## src/rtl/seg7_scan_ctrl_pkg.sv

```systemverilog
// Shared definitions for the multiplexed 7-segment scan controller:
// command codes, content-source encoding and the 5-bit display symbol set.
package seg7_scan_ctrl_pkg;

    localparam logic [3:0] CODE_BRIGHT_1 = 4'd0;
    localparam logic [3:0] CODE_BRIGHT_2 = 4'd1;
    localparam logic [3:0] CODE_BRIGHT_3 = 4'd2;
    localparam logic [3:0] CODE_BRIGHT_4 = 4'd3;
    localparam logic [3:0] CODE_HOLA     = 4'd4;
    localparam logic [3:0] CODE_CHAU     = 4'd5;
    localparam logic [3:0] CODE_BLANK    = 4'd6;
    localparam logic [3:0] CODE_LAMP     = 4'd7;

    typedef enum logic [1:0] {
        SRC_NUM   = 2'd0,
        SRC_TEXT  = 2'd1,
        SRC_BLANK = 2'd2,
        SRC_LAMP  = 2'd3
    } src_e;

    // Symbols 0..15 are hex digits; the rest are letters and specials
    localparam int unsigned SYM_W = 5;
    localparam logic [SYM_W-1:0] SYM_H     = 5'd16;
    localparam logic [SYM_W-1:0] SYM_O     = 5'd17;
    localparam logic [SYM_W-1:0] SYM_L     = 5'd18;
    localparam logic [SYM_W-1:0] SYM_A     = 5'd19;
    localparam logic [SYM_W-1:0] SYM_C     = 5'd20;
    localparam logic [SYM_W-1:0] SYM_U     = 5'd21;
    localparam logic [SYM_W-1:0] SYM_BLANK = 5'd22;
    localparam logic [SYM_W-1:0] SYM_ALL   = 5'd23;

    // Letter for text position pos (3 = leftmost) of "HOLA" or "CHAU"
    function automatic logic [SYM_W-1:0] text_sym(input logic chau, input logic [1:0] pos);
        logic [SYM_W-1:0] s;
        case (pos)
            2'd3:    s = chau ? SYM_C : SYM_H;
            2'd2:    s = chau ? SYM_H : SYM_O;
            2'd1:    s = chau ? SYM_A : SYM_L;
            default: s = chau ? SYM_U : SYM_A;
        endcase
        return s;
    endfunction

endpackage

```

## src/rtl/seg7_scan_ctrl_glyph.sv

```systemverilog
// Combinational symbol to active-low segment pattern {g,f,e,d,c,b,a}.
module seg7_scan_ctrl_glyph
    import seg7_scan_ctrl_pkg::*;
(
    input  logic [SYM_W-1:0] sym,
    output logic [6:0]       seg_n_c
);

    logic [6:0] seg_on;

    always_comb begin
        seg_on = 7'h00;
        case (sym)
            5'd0:    seg_on = 7'h3F;
            5'd1:    seg_on = 7'h06;
            5'd2:    seg_on = 7'h5B;
            5'd3:    seg_on = 7'h4F;
            5'd4:    seg_on = 7'h66;
            5'd5:    seg_on = 7'h6D;
            5'd6:    seg_on = 7'h7D;
            5'd7:    seg_on = 7'h07;
            5'd8:    seg_on = 7'h7F;
            5'd9:    seg_on = 7'h6F;
            5'd10:   seg_on = 7'h77;
            5'd11:   seg_on = 7'h7C;
            5'd12:   seg_on = 7'h39;
            5'd13:   seg_on = 7'h5E;
            5'd14:   seg_on = 7'h79;
            5'd15:   seg_on = 7'h71;
            SYM_H:   seg_on = 7'h76;
            SYM_O:   seg_on = 7'h3F;
            SYM_L:   seg_on = 7'h38;
            SYM_A:   seg_on = 7'h77;
            SYM_C:   seg_on = 7'h39;
            SYM_U:   seg_on = 7'h3E;
            SYM_ALL: seg_on = 7'h7F;
            default: seg_on = 7'h00;
        endcase
        seg_n_c = ~seg_on;
    end

endmodule

```

## src/rtl/seg7_scan_ctrl.sv

```systemverilog
// Multiplexed N-digit 7-segment driver with PWM brightness, leading-zero
// blanking and content updates committed only at frame boundaries.
module seg7_scan_ctrl
    import seg7_scan_ctrl_pkg::*;
#(
    parameter  int unsigned N_DIGITS = 8,
    parameter  int unsigned DIV      = 1000,
    parameter  int unsigned LZB      = 1,
    localparam int unsigned DP_W     = $clog2(N_DIGITS)
) (
    input  logic                  clk,
    input  logic                  rst,
    input  logic                  mode,
    input  logic [DP_W-1:0]       dp,
    input  logic [3:0]            code,
    input  logic [4*N_DIGITS-1:0] num,
    output logic [N_DIGITS-1:0]   an_n,
    output logic [6:0]            seg_n,
    output logic                  dp_n,
    output logic                  frame_tick
);

    localparam int unsigned PW      = $clog2(DIV);
    localparam int unsigned TW      = PW + 1;
    localparam int unsigned QUARTER = DIV / 4;
    localparam int unsigned NW      = 4 * N_DIGITS;

    logic [PW-1:0]       presc_q, presc_d;
    logic [DP_W-1:0]     idx_q, idx_d;
    logic [1:0]          level_q, level_d;
    logic                mode_q, mode_d;
    logic [3:0]          last_code_q, last_code_d;
    logic                pend_q, pend_d;
    src_e                pend_src_q, pend_src_d;
    logic                pend_chau_q, pend_chau_d;
    logic [NW-1:0]       pend_num_q, pend_num_d;
    logic [DP_W-1:0]     pend_dp_q, pend_dp_d;
    src_e                show_src_q, show_src_d;
    logic                show_chau_q, show_chau_d;
    logic [NW-1:0]       show_num_q, show_num_d;
    logic [DP_W-1:0]     show_dp_q, show_dp_d;
    logic [N_DIGITS-1:0] an_n_q, an_n_d;
    logic [6:0]          seg_n_q, seg_n_d;
    logic                dp_n_q, dp_n_d;
    logic                frame_tick_q, frame_tick_d;

    logic                slot_end_c, frame_end_c;
    logic [TW-1:0]       thresh_c;
    logic [N_DIGITS-1:0] hi_zero_c;
    logic [3:0]          nib_c;
    logic [SYM_W-1:0]    sym_c;
    logic                dp_on_c;
    logic [6:0]          glyph_n_c;

    assign slot_end_c  = (presc_q == PW'(DIV - 1));
    assign frame_end_c = slot_end_c && (idx_q == DP_W'(N_DIGITS - 1));
    assign thresh_c    = (TW'(level_q) + TW'(1)) * TW'(QUARTER);

    // hi_zero_c[i]: every nibble at position i and above is zero
    always_comb begin
        logic zero_run;
        zero_run  = 1'b1;
        hi_zero_c = '0;
        for (int i = int'(N_DIGITS) - 1; i >= 0; i--) begin
            zero_run     = zero_run && (show_num_q[4*i +: 4] == 4'd0);
            hi_zero_c[i] = zero_run;
        end
    end

    // Symbol and DP for the digit currently being scanned
    always_comb begin
        sym_c   = SYM_BLANK;
        dp_on_c = 1'b0;
        nib_c   = show_num_q[{idx_q, 2'b00} +: 4];
        case (show_src_q)
            SRC_NUM: begin
                dp_on_c = (idx_q == show_dp_q);
                if ((LZB != 0) && (idx_q != '0) && (idx_q > show_dp_q) && hi_zero_c[idx_q]) begin
                    sym_c = SYM_BLANK;
                end else begin
                    sym_c = {1'b0, nib_c};
                end
            end
            SRC_TEXT: begin
                if (32'(idx_q) < 32'd4) begin
                    sym_c = text_sym(show_chau_q, idx_q[1:0]);
                end
            end
            SRC_LAMP: begin
                sym_c   = SYM_ALL;
                dp_on_c = 1'b1;
            end
            default: ;
        endcase
    end

    seg7_scan_ctrl_glyph u_glyph (
        .sym     (sym_c),
        .seg_n_c (glyph_n_c)
    );

    always_comb begin
        presc_d      = presc_q + PW'(1);
        idx_d        = idx_q;
        level_d      = level_q;
        mode_d       = mode;
        last_code_d  = last_code_q;
        pend_d       = pend_q;
        pend_src_d   = pend_src_q;
        pend_chau_d  = pend_chau_q;
        pend_num_d   = pend_num_q;
        pend_dp_d    = pend_dp_q;
        show_src_d   = show_src_q;
        show_chau_d  = show_chau_q;
        show_num_d   = show_num_q;
        show_dp_d    = show_dp_q;

        if (slot_end_c) begin
            presc_d = '0;
            idx_d   = frame_end_c ? '0 : idx_q + DP_W'(1);
        end

        // Change detection; pend_num/pend_dp double as the number shadow
        if (!mode) begin
            if (mode_q || (num != pend_num_q) || (dp != pend_dp_q)) begin
                pend_src_d = SRC_NUM;
                pend_num_d = num;
                pend_dp_d  = dp;
                pend_d     = 1'b1;
            end
        end else if (!mode_q || (code != last_code_q)) begin
            last_code_d = code;
            case (code)
                CODE_BRIGHT_1, CODE_BRIGHT_2, CODE_BRIGHT_3, CODE_BRIGHT_4: level_d = code[1:0];
                CODE_HOLA: begin
                    pend_src_d  = SRC_TEXT;
                    pend_chau_d = 1'b0;
                    pend_d      = 1'b1;
                end
                CODE_CHAU: begin
                    pend_src_d  = SRC_TEXT;
                    pend_chau_d = 1'b1;
                    pend_d      = 1'b1;
                end
                CODE_BLANK: begin
                    pend_src_d = SRC_BLANK;
                    pend_d     = 1'b1;
                end
                CODE_LAMP: begin
                    pend_src_d = SRC_LAMP;
                    pend_d     = 1'b1;
                end
                default: ;
            endcase
        end

        // Commit on the frame wrap, including a capture made in that same cycle
        if (frame_end_c && pend_d) begin
            show_src_d  = pend_src_d;
            show_chau_d = pend_chau_d;
            show_num_d  = pend_num_d;
            show_dp_d   = pend_dp_d;
            pend_d      = 1'b0;
        end

        an_n_d = '1;
        if ((sym_c != SYM_BLANK) && (TW'(presc_q) < thresh_c)) begin
            an_n_d[idx_q] = 1'b0;
        end
        seg_n_d      = glyph_n_c;
        dp_n_d       = ~dp_on_c;
        frame_tick_d = frame_end_c;
    end

    always_ff @(posedge clk) begin
        if (rst) begin
            presc_q      <= '0;
            idx_q        <= '0;
            level_q      <= 2'd3;
            mode_q       <= 1'b0;
            last_code_q  <= 4'd0;
            pend_q       <= 1'b0;
            pend_src_q   <= SRC_NUM;
            pend_chau_q  <= 1'b0;
            pend_num_q   <= '0;
            pend_dp_q    <= '0;
            show_src_q   <= SRC_NUM;
            show_chau_q  <= 1'b0;
            show_num_q   <= '0;
            show_dp_q    <= '0;
            an_n_q       <= '1;
            seg_n_q      <= 7'h7F;
            dp_n_q       <= 1'b1;
            frame_tick_q <= 1'b0;
        end else begin
            presc_q      <= presc_d;
            idx_q        <= idx_d;
            level_q      <= level_d;
            mode_q       <= mode_d;
            last_code_q  <= last_code_d;
            pend_q       <= pend_d;
            pend_src_q   <= pend_src_d;
            pend_chau_q  <= pend_chau_d;
            pend_num_q   <= pend_num_d;
            pend_dp_q    <= pend_dp_d;
            show_src_q   <= show_src_d;
            show_chau_q  <= show_chau_d;
            show_num_q   <= show_num_d;
            show_dp_q    <= show_dp_d;
            an_n_q       <= an_n_d;
            seg_n_q      <= seg_n_d;
            dp_n_q       <= dp_n_d;
            frame_tick_q <= frame_tick_d;
        end
    end

    assign an_n       = an_n_q;
    assign seg_n      = seg_n_q;
    assign dp_n       = dp_n_q;
    assign frame_tick = frame_tick_q;

endmodule

```

## config.mk

```make
export PLATFORM = ihp-sg13g2
export DESIGN_NAME = seg7_scan_ctrl
export DESIGN_NICKNAME = d
export VERILOG_FILES = /design/src/rtl/seg7_scan_ctrl_pkg.sv /design/src/rtl/seg7_scan_ctrl_glyph.sv /design/src/rtl/seg7_scan_ctrl.sv
export SDC_FILE = /design/constraint.sdc
export NUM_CORES = 1
export LEC_CHECK = 0
export ABC_CLOCK_PERIOD_IN_PS = 2200
export BUFFER_PORTS_ARGS = -buffer_cell sg13g2_buf_2
export CAP_MARGIN = 30
export CORE_MARGIN = 22
export CORE_UTILIZATION = 45
export CTS_CLUSTER_DIAMETER = 80
export DETAILED_ROUTE_END_ITERATION = 8
export GPL_ROUTABILITY_DRIVEN = 0
export GPL_TIMING_DRIVEN = 0
export HOLD_SLACK_MARGIN = 0.06
export SETUP_SLACK_MARGIN = 0.5
export SLEW_MARGIN = 20
export SYNTH_ARGS = -nofsm -noshare
export SYNTH_HDL_FRONTEND = slang
export SYNTH_SLANG_ARGS = --single-unit
```

## constraint.sdc

```tcl
create_clock -name clk -period 2.2 [get_ports clk]
set_input_delay 0.33 -clock clk [delete_from_list [all_inputs] [get_ports clk]]
set_output_delay 0.33 -clock clk [all_outputs]
set_load 0.1 [all_outputs]
```

==> summary.md <==
| Metric | Value |
|---|---|
| CTS tree | `done` |
| Hold/Removal Path Class | `input pin to flip-flop` |
| First-pass GRT wire length | `approximately 38000 µm` |
| Final wirelength | `about 25000 µm` |
| # fillers | `roughly 1.3k` |
| Worst-path fanout max | `8` |
| Vias in the first global route | `5519` |
| Relative slew slack | `81.53%` |
| Final setup fails | `0` |
| Via-to-Cell Ratio | `5.513` |
| Final slew viol count | `0` |
| Ports | `59` |
| Grt total ovfl | `0` |
| Distinct cell type count after synthesis | `35` |
| Critical Path Sink Type | `flip-flop` |
| Failing checks | `max-fanout violations` |
| Tapcells | `0` |
| Most common cell after layout, fill and taps aside | `tiehi` |
| RSZ-0062 raised after global routing | `yes` |
| Final Hold Viols | `0` |
| Clock Tree Buf Depth | `3` |
| Clock-pin slew on the worst setup and hold paths | `around 0.020 ns` |
| Req. time, crit path | `approximately 2.5 ns` |
| Reg area | `~0.0056 mm²` |
| Avg Cell Area, Syn | `about 17 µm²` |
| Die H | `between 200 and 250 µm` |
| FF+latch count, synth | `approximately 110` |
| Post-DP HPWL | `18360 µm` |
| Cell mode on critical path | `buf_1` |
| Clock sinks | `approximately 110` |
| CP peak stage delay | `0.19 ns` |
| Final period util | `between 80% and 90%` |
| Largest net degree at the start of global routing | `17` |
| Core region area | `between 0.02 and 0.03 mm²` |
| Critical Path AT | `between 2 and 2.5 ns` |
| N_diodes | `0` |
| CTS Buf Count | `slightly below 50` |
| Crit-path cells | `buf_8 > buf_16 > buf_16 > mux2_1 > a22oi_1 > nand4_1 > buf_1 > buf_1 > buf_1 > buf_1 > buf_1 > buf_1 > buf_1 > buf_2 > a21o_1 > nor4_2 > or3_1` |
| Wirelength per Cell | `25.01 µm` |
| CP max-delay cell | `nand4_1` |
| Max Clk Rate | `between 500 and 600 MHz` |
| Initial antenna violation count | `0` |
| Synthesized instance count | `between 600 and 700` |
| Pins over their fanout limit | `1` |
| Initial Utilization | `45.35%` |
| Die ar. | `about 0.042 mm²` |
| DRC viols | `0` |
| Iter 0 DRT Violations | `317` |
| Critical path type | `flip-flop to flip-flop` |
| Final Non-Filler Cells | `roughly 1k` |
| Power per cell area | `roughly 390 mW/mm²` |
| Post-Place Cells | `897` |
| Status | `finished, violations left` |
| H-tree Lvls | `5` |
| GRT Util Overall | `under 10%` |
| Root Driver | `buf_8` |
| Ys flop type | `dfrbpq_1` |
| Share of post-route cells with drive strength above 1 | `between 15 and 20%` |
| Std-Cell Rows | `42` |
| Tightest Pin Transition | `roughly 0.46 ns` |
| Clk Latency, worst-skew pair | `roughly 0.37 ns` |
| Routed Antenna Nets | `0` |
| Nets@finish | `between 1k and 1.5k` |
| Post-Syn Area | `around 0.012 mm²` |
| Multi-input logic area | `0.005358 mm²` |
| Yosys top cell by area | `dfrbpq_1` |
| Maximum VDD drop | `around 4400 µV` |
| Post-synthesis sequential area ratio | `between 40 and 50%` |
| DR vias | `5535` |
| Commonest cells after routing, fill and taps aside | `tiehi, dfrbpq_1, nor2_1, buf_1, buf_2` |
| Initial DRT Pass Iterations | `4` |
| Fin crit period | `1.876 ns` |
| Total power | `slightly above 6 mW` |
| Max-cap violations | `0` |
| Clock skew | `approximately 0.0056 ns` |
| Die Width | `about 200 µm` |
| Top post-synthesis cells by area | `dfrbpq_1, mux2_1, nor2_1` |
| Synthesis Warnings | `1` |
| Share of the synthesized area in the top cell type | `around half` |
| Port Buf Inserts | `55` |
| Area Growth Syn to Fin | `37.19%` |
| Static leakage power | `725.1 nW` |
| Worst Setup Start Kind | `flip-flop` |
[what timing repair did]
action,in CTS,in global routing
cloned,0,0
hold endpoints to repair,0,0
resized for setup,71,48
setup buffers,34,10
hold buffers,0,0
pin swaps,29,17
endpoints found under the setup margin,53,51
[synth_stat cells, types with 4 or more instances]
| cell type | instances |
|---|---|
| a21oi_1 | 52 |
| inv_1 | 50 |
| mux2_1 | 53 |
| or4_1 | 4 |
| o21ai_1 | 22 |
| dfrbpq_1 | 114 |
| a21o_1 | 9 |
| buf_1 | 26 |
| or2_1 | 5 |
| a221oi_1 | 7 |
| nor2_1 | 109 |
| buf_2 | 6 |
| nor4_1 | 17 |
| nor2b_1 | 15 |
| buf_8 | 6 |
| and2_1 | 44 |
| nand2b_1 | 12 |
| nand3_1 | 9 |
| nand4_1 | 9 |
| xnor2_1 | 29 |
| nand2_1 | 37 |
| xor2_1 | 23 |
| buf_4 | 5 |
| nor3_1 | 10 |
| a22oi_1 | 10 |
[path summary, 6_finish.rpt]
path	startpoint	end	slack, ns	cells past startpoint
worst max-delay path	idx_q[1]	seg_n[6]	0.32	17
worst min-delay path	code[3]	last_code_q[3]	0.15	3
worst max register to register	idx_q[1]	seg_n[6]	0.32	17
worst min register to register	last_code_q[3]	last_code_q[3]	0.30	2
[registers in the layout, indices dropped and copies added, names as in the netlist, 3 cells and up]
| name | cells |
|---|---|
| show_num_q | 32 |
| idx_q | 3 |
| seg_n | 7 |
| pend_num_q | 32 |
| an_n | 8 |
| pend_dp_q | 3 |
| presc_q | 10 |
| show_dp_q | 3 |
| last_code_q | 4 |
[report_power, final]
group | internal [mW] | switching, mW
Combinational | 0.0897 | 0.170
Sequential | 2.84 | 0.0195
Clock | 2.17 | 0.870
Total | 5.10 | 1.06
[critical path: cells and delay by family (launching register included)]
| kind | cells | cell delay (ns) |
|---|---|---|
| buf+inv | 11 | 0.81 |
| compound gates | 2 | 0.24 |
| simple gates | 3 | 0.38 |
| flops | 1 | 0.18 |
| mux | 1 | 0.15 |
[metal layers]
| layer | wire [µm] | track usage [%] | vias to the layer above |
|---|---|---|---|
| Metal5 | 0 | 0 | - |
| Metal3 | 10820 | 12.57 | 196 |
| Metal1 | - | - | 2898 |
| Metal2 | 12840 | 20.10 | 2441 |
| Metal4 | 1458 | 0.2985 | 0 |
[area by class of cell]
class	instances	share of cell area (%)
sequential	114	35.41
buffer	44	3.769
multi-input combinational	487	33.93
clock buffer	49	9.527
inverter	51	1.804
tie	114	5.240
clock inverter	14	0.4826
timing repair buffer	131	9.837
[cells by family after synthesis]
family,count (synthesis),synth area share [%]
other,1,0.06306
XOR/XNOR,52,6.559
AND/OR/NAND/NOR,281,20.92
buffers and inverters,95,6.795
flip-flops,114,48.53
AO/OA/AOI/OAI,101,8.778
multiplexers,53,8.356
[through the flow]
step	hold slack [ns]	utilization (%)	cell area (µm²)	setup slack (ns)	TNS (ns)
after floorplan	0.2755	-	12330	0.5591	0
after detailed placement	0.2961	51.47	13060	-0.1447	-3.570
after global placement	0.2897	50.55	12830	0.07430	0
after global routing	0.1603	62.22	15790	0.2895	0
after CTS	0.1390	60.47	15350	0.4180	0
final	0.1544	62.22	15790	0.3242	0
Power figures use the tool's default switching activity.
